### config.mk
export PLATFORM = asap7
export DESIGN_NAME = depuncturer_flat
export DESIGN_NICKNAME = d
export VERILOG_FILES = /design/src/rtl/depuncturer_pkg.sv /design/src/rtl/depuncturer_if.sv /design/src/rtl/depuncturer_pattern.sv /design/src/rtl/depuncturer.sv /design/src/flat_wrapper.sv
export SDC_FILE = /design/constraint.sdc
export NUM_CORES = 1
export LEC_CHECK = 0
export ABC_CLOCK_PERIOD_IN_PS = 230
export BUFFER_PORTS_ARGS = -buffer_cell BUFx2_ASAP7_75t_R
export CORE_UTILIZATION = 40
export CORNER = BC
export CTS_BUF_LIST = BUFx16f_ASAP7_75t_R
export CTS_CLUSTER_SIZE = 20
export DETAILED_ROUTE_END_ITERATION = 12
export PLACE_DENSITY = 0.71
export RECOVER_POWER = 100
export SLEW_MARGIN = 0
export SYNTH_ARGS = -nofsm -noshare
export SYNTH_HDL_FRONTEND = slang
export SYNTH_SLANG_ARGS = --single-unit
### constraint.sdc
# times in ps, capacitances in fF
create_clock -name Clock -period 230 [get_ports Clock]
set_input_delay 23 -clock Clock [delete_from_list [all_inputs] [get_ports Clock]]
set_output_delay 23 -clock Clock [all_outputs]
set_load 0.5 [all_outputs]
### src/rtl/depuncturer_pkg.sv
// Shared receiver definitions: code-rate encodings, depuncturer FSM states,
// pattern control bundle and the frame length shared with the Viterbi decoder.
package depuncturer_pkg;

  localparam int MAX_PAIRS_DEFAULT = 192;
  localparam int PAIR_COUNT_W      = 10;

  typedef enum logic [1:0] {
    RATE_1_2 = 2'b00,
    RATE_2_3 = 2'b01,
    RATE_3_4 = 2'b10
  } rate_t;

  typedef enum logic [1:0] {
    IDLE = 2'b00,
    RUN  = 2'b01,
    DONE = 2'b10
  } state_t;

  // Where each half of an emitted pair takes its data bit from.
  typedef enum logic [1:0] {
    SRC_ZERO   = 2'b00,
    SRC_STORED = 2'b01,
    SRC_BIT    = 2'b10
  } src_t;

  typedef struct packed {
    logic store;
    logic emit;
    src_t srcA;
    src_t srcB;
    logic eraseA;
    logic eraseB;
    logic lastPhase;
  } pattern_t;

  // The reserved encoding 11 falls back to rate 1/2.
  function automatic rate_t normalizeRate(input logic [1:0] raw);
    case (raw)
      2'b01:   return RATE_2_3;
      2'b10:   return RATE_3_4;
      default: return RATE_1_2;
    endcase
  endfunction

endpackage

### src/rtl/depuncturer_if.sv
// Bit-stream input and reconstructed-pair output bundle of the depuncturer.
interface depuncturer_if;
  import depuncturer_pkg::*;

  logic                    Start;
  logic [1:0]              Rate;
  logic                    InBit;
  logic                    InValid;
  logic                    OutA;
  logic                    OutB;
  logic                    OutEraseA;
  logic                    OutEraseB;
  logic                    OutValid;
  logic [PAIR_COUNT_W-1:0] PairCount;
  logic                    Done;

  modport master (
    output Start, Rate, InBit, InValid,
    input  OutA, OutB, OutEraseA, OutEraseB, OutValid, PairCount, Done
  );

  modport slave (
    input  Start, Rate, InBit, InValid,
    output OutA, OutB, OutEraseA, OutEraseB, OutValid, PairCount, Done
  );

endinterface

### src/rtl/depuncturer_pattern.sv
// Puncturing table: maps (rate, phase) to the store/emit/erase controls,
// the source of each pair half and the phase at which the counter wraps.
module depuncture_pattern
  import depuncturer_pkg::*;
(
  input  rate_t      i_rate,
  input  logic [1:0] i_phase,
  output pattern_t   o_pattern
);

  // Phase 0 always captures A; later phases emit according to the rate.
  always_comb begin
    o_pattern           = '0;
    o_pattern.srcA      = SRC_ZERO;
    o_pattern.srcB      = SRC_ZERO;
    o_pattern.store     = (i_phase == 2'd0);
    case (i_rate)
      RATE_2_3: begin
        o_pattern.lastPhase = (i_phase == 2'd2);
        case (i_phase)
          2'd1: begin
            o_pattern.emit = 1'b1;
            o_pattern.srcA = SRC_STORED;
            o_pattern.srcB = SRC_BIT;
          end
          2'd2: begin
            o_pattern.emit   = 1'b1;
            o_pattern.srcA   = SRC_BIT;
            o_pattern.eraseB = 1'b1;
          end
          default: ;
        endcase
      end
      RATE_3_4: begin
        o_pattern.lastPhase = (i_phase == 2'd3);
        case (i_phase)
          2'd1: begin
            o_pattern.emit = 1'b1;
            o_pattern.srcA = SRC_STORED;
            o_pattern.srcB = SRC_BIT;
          end
          2'd2: begin
            o_pattern.emit   = 1'b1;
            o_pattern.srcA   = SRC_BIT;
            o_pattern.eraseB = 1'b1;
          end
          2'd3: begin
            o_pattern.emit   = 1'b1;
            o_pattern.srcB   = SRC_BIT;
            o_pattern.eraseA = 1'b1;
          end
          default: ;
        endcase
      end
      default: begin
        o_pattern.lastPhase = (i_phase == 2'd1);
        if (i_phase == 2'd1) begin
          o_pattern.emit = 1'b1;
          o_pattern.srcA = SRC_STORED;
          o_pattern.srcB = SRC_BIT;
        end
      end
    endcase
  end

endmodule

### src/rtl/depuncturer.sv
// Depuncturer: rebuilds rate-1/2 mother-code pairs (with erasure flags) from
// a punctured bit stream and hands a fixed number of pairs per frame to the
// Viterbi decoder.
module depuncturer
  import depuncturer_pkg::*;
#(
  parameter int MAX_PAIRS = MAX_PAIRS_DEFAULT
) (
  input  logic          Clock,
  input  logic          Reset,
  depuncturer_if.slave  bus
);

  localparam logic [PAIR_COUNT_W-1:0] LP_LAST_COUNT = PAIR_COUNT_W'(MAX_PAIRS - 1);

  state_t                  r_state;
  rate_t                   r_rate;
  logic [1:0]              r_phase;
  logic                    r_storedA;
  logic                    r_outA;
  logic                    r_outB;
  logic                    r_outEraseA;
  logic                    r_outEraseB;
  logic                    r_outValid;
  logic [PAIR_COUNT_W-1:0] r_pairCount;
  logic                    r_done;

  rate_t                   w_startRate;
  rate_t                   w_patRate;
  logic [1:0]              w_patPhase;
  logic                    w_accept;
  logic                    w_bitA;
  logic                    w_bitB;
  pattern_t                w_pattern;

  // A bit arriving together with Start is phase 0 of the new frame under the
  // newly sampled rate; otherwise the latched rate and phase apply.
  assign w_startRate = normalizeRate(bus.Rate);
  assign w_patRate   = bus.Start ? w_startRate : r_rate;
  assign w_patPhase  = bus.Start ? 2'd0 : r_phase;
  assign w_accept    = bus.InValid && (bus.Start || (r_state == RUN));

  depuncture_pattern u_pattern (
    .i_rate    (w_patRate),
    .i_phase   (w_patPhase),
    .o_pattern (w_pattern)
  );

  // Select the data bit for each half of the pair being emitted.
  always_comb begin
    w_bitA = 1'b0;
    w_bitB = 1'b0;
    case (w_pattern.srcA)
      SRC_STORED: w_bitA = r_storedA;
      SRC_BIT:    w_bitA = bus.InBit;
      default:    w_bitA = 1'b0;
    endcase
    case (w_pattern.srcB)
      SRC_STORED: w_bitB = r_storedA;
      SRC_BIT:    w_bitB = bus.InBit;
      default:    w_bitB = 1'b0;
    endcase
  end

  // Frame FSM, phase counter and registered pair outputs.
  always_ff @(posedge Clock or posedge Reset) begin
    if (Reset) begin
      r_state     <= IDLE;
      r_rate      <= RATE_1_2;
      r_phase     <= 2'd0;
      r_storedA   <= 1'b0;
      r_outA      <= 1'b0;
      r_outB      <= 1'b0;
      r_outEraseA <= 1'b0;
      r_outEraseB <= 1'b0;
      r_outValid  <= 1'b0;
      r_pairCount <= '0;
      r_done      <= 1'b0;
    end else begin
      r_outValid <= 1'b0;
      if (bus.Start) begin
        r_state     <= RUN;
        r_rate      <= w_startRate;
        r_phase     <= 2'd0;
        r_pairCount <= '0;
        r_done      <= 1'b0;
      end
      if (w_accept) begin
        if (w_pattern.store) begin
          r_storedA <= bus.InBit;
        end
        r_phase <= w_pattern.lastPhase ? 2'd0 : w_patPhase + 2'd1;
        if (w_pattern.emit) begin
          r_outValid  <= 1'b1;
          r_outA      <= w_bitA;
          r_outB      <= w_bitB;
          r_outEraseA <= w_pattern.eraseA;
          r_outEraseB <= w_pattern.eraseB;
          r_pairCount <= r_pairCount + 1'b1;
          if (r_pairCount == LP_LAST_COUNT) begin
            r_state <= DONE;
            r_done  <= 1'b1;
          end
        end
      end
    end
  end

  assign bus.OutA      = r_outA;
  assign bus.OutB      = r_outB;
  assign bus.OutEraseA = r_outEraseA;
  assign bus.OutEraseB = r_outEraseB;
  assign bus.OutValid  = r_outValid;
  assign bus.PairCount = r_pairCount;
  assign bus.Done      = r_done;

endmodule

### src/flat_wrapper.sv
// flat-port wrapper written by rule: the top's interface ports become plain ports
module depuncturer_flat import depuncturer_pkg::*;
#(
  parameter int MAX_PAIRS = MAX_PAIRS_DEFAULT
)
  (Clock, Reset, bus_Start, bus_Rate, bus_InBit, bus_InValid, bus_OutA, bus_OutB, bus_OutEraseA, bus_OutEraseB, bus_OutValid, bus_PairCount, bus_Done);
  depuncturer_if bus_i ();
  input  logic Clock;
  input  logic Reset;
  input wire logic [$bits(bus_i.Start)-1:0] bus_Start;
  input wire logic [$bits(bus_i.Rate)-1:0] bus_Rate;
  input wire logic [$bits(bus_i.InBit)-1:0] bus_InBit;
  input wire logic [$bits(bus_i.InValid)-1:0] bus_InValid;
  output wire logic [$bits(bus_i.OutA)-1:0] bus_OutA;
  output wire logic [$bits(bus_i.OutB)-1:0] bus_OutB;
  output wire logic [$bits(bus_i.OutEraseA)-1:0] bus_OutEraseA;
  output wire logic [$bits(bus_i.OutEraseB)-1:0] bus_OutEraseB;
  output wire logic [$bits(bus_i.OutValid)-1:0] bus_OutValid;
  output wire logic [$bits(bus_i.PairCount)-1:0] bus_PairCount;
  output wire logic [$bits(bus_i.Done)-1:0] bus_Done;
  assign bus_i.Start = bus_Start;
  assign bus_i.Rate = bus_Rate;
  assign bus_i.InBit = bus_InBit;
  assign bus_i.InValid = bus_InValid;
  assign bus_OutA = bus_i.OutA;
  assign bus_OutB = bus_i.OutB;
  assign bus_OutEraseA = bus_i.OutEraseA;
  assign bus_OutEraseB = bus_i.OutEraseB;
  assign bus_OutValid = bus_i.OutValid;
  assign bus_PairCount = bus_i.PairCount;
  assign bus_Done = bus_i.Done;
  depuncturer #(.MAX_PAIRS(MAX_PAIRS)) u_core (.Clock(Clock), .Reset(Reset), .bus(bus_i));
endmodule
After elaboration in Yosys (flattened, before gate mapping)
Cells that the tools add are included.

storage, ports and cells
  register bits = 23
  bits of input ports = 7
  logic and storage cells = 66

operators by class
  add/subtract/negate cells = 2
  equality and inequality tests = 13
  muxes and demuxes = 32
  reductions and logical operators = 8

operator list
  cell                                            count
  two-way mux 10 bit                              3
  two-way mux 2 bit                               10
  == test 2 x 1 -> 1 bit, second input constant   6
  == test 2 bit, second input constant            6
  two-way mux 1 bit                               11
  adder 10 x 1 -> 10 bit, second input constant   1
  == test 10 x 8 -> 1 bit, second input constant  1
  one-hot mux 5 bit (2 select lines)              1
  one-hot mux 2 bit (2 select lines)              2
  one-hot mux 1 bit (2 select lines)              3
  one-hot mux 3 bit (2 select lines)              1
  two-way mux 5 bit                               1
  AND reduction 2 bit                             2
  OR reduction 2 bit                              2
  OR reduction 3 bit                              1
  adder 2 x 1 -> 2 bit, second input constant     1
  logical NOT 2 bit                               1
  logical AND 1 bit                               1
  logical OR 1 bit                                1

Logic depth before layout (Yosys ltp)
Gate-level depths: netlist (run 1).

  depth in word-level cells = 7
  gate-level depth with buffers = 7
  mapped depth without buffers = 5

By module
From an unflattened synthesis (run 1), not the netlist that was laid out.

second synthesis, totals
  cells, all modules = 158
  area total of the unflattened synthesis = 21.360 µm²

modules (own cells, without submodules)
  module              times used  cells each  area each (µm²)
  depuncturer         1           139         19.596
  depuncture_pattern  1           19          1.764

Least setup slack after synthesis (run 1)
No wires, ideal clock.

  kind = reg-to-reg
  from = register u_core.r_pairCount[3], in the netlist u_core.bus.PairCount[3]
  to = register u_core.r_state[1]
  library setup time = 15.3 ps
  arrival = 196.6 ps
  data required time = 214.7 ps
  path slack = 18.0 ps
  cell stages (with the launch flop) = 6
  buffers on the path = 0
  period minus slack after synthesis = 212.0 ps
  cell sequence = DFFASRHQNx1 OR5x1 OR2x2 OR5x1 OR5x1 OAI21x1

between the ends
  cells in the longest elaborated chain, start to end = 4

RTL lines
  what                      RTL line            RTL
  start: declaration        depuncturer.sv:25   logic [PAIR_COUNT_W-1:0] r_pairCount;
  start signal: assignment  depuncturer.sv:99   r_pairCount <= r_pairCount + 1'b1;
  == test 10 x 8 -> 1 bit   depuncturer.sv:100  if (r_pairCount == LP_LAST_COUNT) begin
  two-way mux 2 bit         depuncturer.sv:100
  two-way mux 2 bit         depuncturer.sv:93   if (w_pattern.emit) begin
  two-way mux 2 bit         depuncturer.sv:88   if (w_accept) begin
  end signal: assignment    depuncturer.sv:68   r_state <= IDLE;
  end signal: assignment    depuncturer.sv:82   r_state <= RUN;
  end signal: assignment    depuncturer.sv:101  r_state <= DONE;
  end: declaration          depuncturer.sv:16   state_t r_state;

No other way between the ends.
A chain may end at the register's enable or synchronous reset.

Worst setup path in the final report (run 1)
  from = register u_core.r_pairCount[1], in the netlist u_core.bus.PairCount[1]
  to = register u_core.r_state[1]

The elaborated chain is that of the path after synthesis.

==> results.sh, run 1 <==
export IMPL_status="complete, no violations"
export IMPL_ys_warn_count=1
export IMPL_clock_fmax_mhz=4760
export IMPL_place_area_um2=24.3
export IMPL_fin_setup_tns_ps=0
export IMPL_nets=208
export IMPL_startpoint="u_core.bus.PairCount[1]"
export IMPL_yosysMostFrequentCell="INVx1"
export IMPL_hold_buffers=0
export IMPL_maxSlewHeadroom=0.556
export IMPL_grt_use_total=0.0628
export IMPL_initial_core_util=0.420
export IMPL_wl_um=388
export IMPL_layout_drive_gt1_share=0.260
export IMPL_critPathSlowestCell="DFFASRHQNx1"
export IMPL_clk_pin_slew_ps=9
export IMPL_cts_sinks=23
export IMPL_dr_max_layer_used="M5"
export IMPL_min_delay_path_class="primary input to register"
export IMPL_synth_common_cells="INVx1, DFFASRHQNx1, AO21x1"
export IMPL_ctsResizeCount=0
export IMPL_ctsLongestPathBuffers=2
export IMPL_gr_total_overflow=0
export IMPL_drv_slew=0
export IMPL_synth_flop_cell="DFFASRHQNx1"
export IMPL_reg2reg_depth=5
export IMPL_ir_drop_uv=4390
export IMPL_period_needed_ps=210
export IMPL_crit_chain="OR5x1, OR2x2, OR5x1, OR5x1, OAI21x1"
export IMPL_firstDrtPassIters=3
export IMPL_root_buffer="BUFx16f"
export IMPL_vias=1541
export IMPL_drt_m2_wl_um=154
export IMPL_leakage_uw=0.0124
export IMPL_cp_common_cell="OR5x1"
export IMPL_dieArea_um2=82.0
export IMPL_slowest_delay_ps=47
export IMPL_worst_setup_path_type="register to register"
export IMPL_min_path_cells=3
export IMPL_rsz0062_at_grt="no"
export IMPL_critPathBufInv=0
export IMPL_hold_path_endpoint="u_core.bus.OutB"
export IMPL_tightest_slew_ps=142
export IMPL_p_per_area_nw_per_um2=14300
export IMPL_clock_skew_final_ps=1.35
export IMPL_dp_hpwl_um=301
export IMPL_drc=0
export IMPL_crit_path_max_fanout=4
export IMPL_worstReg2RegStart="u_core.bus.PairCount[1]"
export IMPL_gp_congestion=0.528
export IMPL_crit_required_ps=244
export IMPL_async_reset_ff_frac=1.00
export IMPL_cts_setup_buffers=0
export IMPL_wl_m4_um=38
export IMPL_drv_cap=0
export IMPL_design_core_area_um2=47.4
export IMPL_insertion_delay_ps=29
export IMPL_endpoint_kind="register"
export IMPL_yosysTopAreaCellShare=0.438
export IMPL_yosys_area_top_type="DFFASRHQNx1"
export IMPL_critPathArrivalTime_ps=225
export IMPL_cts_buffers_inserted=3
export IMPL_wl_per_cell_um=1.55
export IMPL_die_w_um=9.05
export IMPL_grt_pass1_wl_um=637
export IMPL_drt_iter0_markers=31
export IMPL_ys_seq_area_frac=0.438
export IMPL_wl_m3_um=182
export IMPL_finalSetupViolCount=0
export IMPL_grt_max_degree=24
export IMPL_synth_area_um2=19.9
export IMPL_ys_top_cells_by_area="DFFASRHQNx1, AO21x1, INVx1"
export IMPL_timing_final_crit_share=0.914
export IMPL_hold_start="bus_InBit"
export IMPL_syn_inst=149
export IMPL_ant_nets=0
export IMPL_io_pins=23
export IMPL_cts_tree="built"
export IMPL_cp_top_family="simple AND/OR/NAND/NOR gates"
export IMPL_via_per_inst=6.16
export IMPL_areaGrowthSynthToFinish_pct=26.7
export IMPL_diodes=0
export IMPL_rows=25
export IMPL_ys_ff_latch=23
export IMPL_cp_start_kind="register"
export IMPL_synthDistinctLibCells=29
export IMPL_final_area_um2=25.2
export IMPL_finalHoldViolations=0
export IMPL_regToRegSetupSlack_ps=20
export IMPL_portBuffers=22
export IMPL_grt_pass1_vias=1433
export IMPL_hold_ws_ps=18.8
export IMPL_avgSynthCellArea_um2=0.134
export IMPL_die_h_um=9.05
export IMPL_r2r_end="u_core.r_state[1]"
export IMPL_cts_htree_levels=1
-- placed cells by master (no fill, tap or decap), drive strengths merged, types with 2 or more instances in the layout --
cell / count
TIEHI: 23
BUF: 35
AND3: 12
INV: 27
AO21: 16
AO32: 2
AOI21: 4
OR5: 8
OR2: 5
NAND2: 5
DFFASRHQN: 23
OR4: 2
OAI21: 5
NOR2: 8
AND4: 7
AND2: 3
OR3: 4
OA21: 2
-- state kept, by name (all words and copies together), names as in the netlist, 2 cells and up --
signal and count:
u_core.bus.PairCount 10, u_core.r_rate 2, u_core.r_phase 2, u_core.r_state 2
-- final cells by class --
type,count,area [um2]
Clock buffer,3,0.962
Multi-Input combinational cell,92,9.48
Tie cell,23,1.01
Inverter,26,1.14
Clock inverter,1,0.0583
Tap cell,50,1.46
Timing Repair Buffer,32,2.41
Sequential cell,23,8.72
Fill cell,275,22.2
-- kinds of logic (layout without fill, tap and decap cells) --
group	count (synthesis)	count (layout)	share of synthesized area
compound gates	35	35	0.198
xor+xnor	1	1	0.00806
buf+inv	33	62	0.0835
flops	23	23	0.438
other cells	1	23	0.00220
simple gates	56	56	0.270
-- tightest hold or removal path, delay by kind of cell --
family,cells,cell delay (ps)
compound gates,1,13
buf+inv,1,12
simple gates,1,11
-- worst max-delay path by stage --
stage	depth (start not counted)	end	slack [ps]
floorplan	5	u_core.r_state[1]	18
detailed placement	5	u_core.bus.Done	22
global placement	5	u_core.bus.Done	24
finish	5	u_core.r_state[1]	20
CTS	5	u_core.r_state[1]	20
global route	5	u_core.r_state[1]	16
-- per-stage QoR --
stage                     instances  total power (uW)  setup slack (ps)   util
final                           250               362              19.7  0.532
after global routing            250               371              16.2  0.532
after CTS                       250               364              20.5  0.534
after detailed placement        246               185              21.7  0.512
after global placement          246               184              23.7  0.512
after floorplan                 171               167              18.0      -
-- power by group --
group / total, uW / leakage [uW] / switching (uW) / internal, uW
Sequential: 115 / 0.00242 / 6.17 / 109
Combinational: 67.7 / 0.00898 / 40.2 / 27.5
Clock: 179 / 0.00101 / 58.3 / 121
-- routing by layer --
metal,vias up,global-route usage
M5,0,0.0244
M6,0,0
M1,600,-
M4,13,0.0222
M3,78,0.115
M7,-,0
M2,850,0.148
(Power assumes the default switching activity.)
==> run 2: changes to the inputs <==
CELL_PAD_IN_SITES_DETAIL_PLACEMENT = 0   (was default)
CELL_PAD_IN_SITES_GLOBAL_PLACEMENT = 1   (was default)
PLACE_DENSITY = 0.83   (was 0.71)
==> run 2 against run 1 <==
Effect of this change:
- total power down 0.80%
- worst hold slack got worse by 7.9 ps
- via count rose by 3.2%
- first-iteration DRC count rose by 3.2%
- largest power group unchanged
- highest routed layer unchanged
==> results.sh, run 2 (synthesized netlist as in run 1, its figures left out) <==
export IMPL_cts_setup_buffers=0
export IMPL_drv_cap=0
export IMPL_switching_share=0.286
export IMPL_leakage_uw=0.0124
export IMPL_root_buffer="BUFx16f"
export IMPL_p_seq_frac=0.321
export IMPL_pre_cts_ws_ps=19.2
export IMPL_via_per_inst=6.39
export IMPL_critPathBufInv=0
export IMPL_wl_m3_um=232
export IMPL_grt_max_degree=24
export IMPL_final_cell_mix="INVx1, BUFx2, DFFASRHQNx1, TIEHIx1, AO21x1"
export IMPL_firstDrtPassIters=3
export IMPL_p_int_uw=256
export IMPL_dp_hpwl_um=330
export IMPL_switchingPower_uw=102
export IMPL_maxSlewHeadroom=0.553
export IMPL_p_comb_frac=0.190
export IMPL_critPathSlowestCell="DFFASRHQNx1"
export IMPL_cts_sinks=23
export IMPL_layout_drive_gt1_share=0.251
export IMPL_cts_htree_levels=1
export IMPL_gp_congestion=0.542
export IMPL_wl_um=421
export IMPL_wl_per_cell_um=1.69
export IMPL_cp_common_cell="OR5x1"
export IMPL_min_delay_path_class="primary input to register"
export IMPL_insertion_delay_ps=29
export IMPL_clock_fmax_mhz=4690
export IMPL_timing_final_crit_share=0.927
export IMPL_drt_iter0_markers=32
export IMPL_clk_pin_slew_ps=9
export IMPL_cp_top_family="simple AND/OR/NAND/NOR gates"
export IMPL_status="complete, no violations"
export IMPL_slowest_delay_ps=48
export IMPL_dieArea_um2=82.0
export IMPL_clkPwrFrac=0.489
export IMPL_initial_core_util=0.420
export IMPL_io_pins=23
export IMPL_p_per_area_nw_per_um2=14300
export IMPL_endpoint_kind="register"
export IMPL_rsz0062_at_grt="no"
export IMPL_clock_skew_final_ps=1.46
export IMPL_final_common_cell="INVx1"
export IMPL_setup_ws_ps=16.8
export IMPL_grt_pass1_wl_um=684
export IMPL_finalSetupViolCount=0
export IMPL_cts_tree="built"
export IMPL_ir_drop_uv=6850
export IMPL_wl_m4_um=37
export IMPL_nets=207
export IMPL_hold_buffers=0
export IMPL_largest_reg_flops=10
export IMPL_fin_setup_tns_ps=0
export IMPL_cts_buffers_inserted=3
export IMPL_crit_chain="OR5x1, OR2x2, OR5x1, OR5x1, OAI21x1"
export IMPL_ant_nets=0
export IMPL_grt_pass1_vias=1533
export IMPL_ctsResizeCount=0
export IMPL_drv_slew=0
export IMPL_die_w_um=9.05
export IMPL_rows=25
export IMPL_diodes=0
export IMPL_vias=1591
export IMPL_period_needed_ps=213
export IMPL_worst_setup_path_type="register to register"
export IMPL_gr_total_overflow=0
export IMPL_crit_path_max_fanout=4
export IMPL_crit_required_ps=243
export IMPL_drc=0
export IMPL_ctsLongestPathBuffers=2
export IMPL_finalHoldViolations=0
export IMPL_drt_m2_wl_um=139
export IMPL_areaGrowthSynthToFinish_pct=26.3
export IMPL_critPathArrivalTime_ps=227
export IMPL_tightest_slew_ps=143
export IMPL_cp_start_kind="register"
export IMPL_portBuffers=22
export IMPL_die_h_um=9.05
export IMPL_grt_use_total=0.0677
export IMPL_design_core_area_um2=47.4
-- run 2: cell types whose count changed in the layout (fill, tap and decap cells not counted), sizes merged --
cell / previous run / this run
BUF: 35 / 34
-- run 2: final timing paths --
check                                     endpoint  cells after the start                    start  slack, ps
setup / recovery                 u_core.r_state[1]                      5  u_core.bus.PairCount[1]         17
hold / removal                   u_core.r_phase[1]                      2                bus_Start         11
setup reg to reg                 u_core.r_state[1]                      5  u_core.bus.PairCount[1]         17
hold reg to reg                    u_core.bus.Done                      1          u_core.bus.Done         39
max in group asynchronous  u_core.bus.PairCount[8]                      2                    Reset        178
min in group asynchronous      u_core.bus.OutValid                      2                    Reset         29
-- run 2: power groups by stage --
stage | clock, uW | sequential (uW) | combinational [uW]
floorplan | 0 | 116 | 50.4
detailed placement | 0 | 117 | 68.7
finish | 175 | 115 | 68.0
global placement | 0 | 117 | 67.7
global route | 182 | 116 | 71.2
CTS | 177 | 115 | 68.9
-- run 2: per-stage QoR --
step	instances	hold slack [ps]	utilization	area, um2	total power (uW)
finish	249	10.9	0.530	25.1	359
global route	249	10.3	0.530	25.1	369
CTS	249	10.6	0.533	25.3	361
detailed placement	245	39.3	0.512	24.2	186
global placement	245	38.2	0.512	24.2	184
floorplan	171	32.4	-	20.9	167
-- run 2: routing by layer --
layer | track usage | part of all wire | vias up
M1 | - | - | 598
M5 | 0.0179 | 0.029 | 0
M2 | 0.129 | 0.33 | 891
M7 | 0 | 0 | -
M4 | 0.0202 | 0.088 | 14
M3 | 0.158 | 0.55 | 88
M6 | 0 | 0 | 0
-- run 2: cell type report --
cell class,instances,area [um2]
Sequential cell,23,8.72
Clock buffer,3,0.962
Inverter,26,1.14
Multi-Input combinational cell,92,9.48
Clock inverter,1,0.0437
Timing Repair Buffer,31,2.33
Tap cell,50,1.46
Tie cell,23,1.01
Fill cell,263,22.2
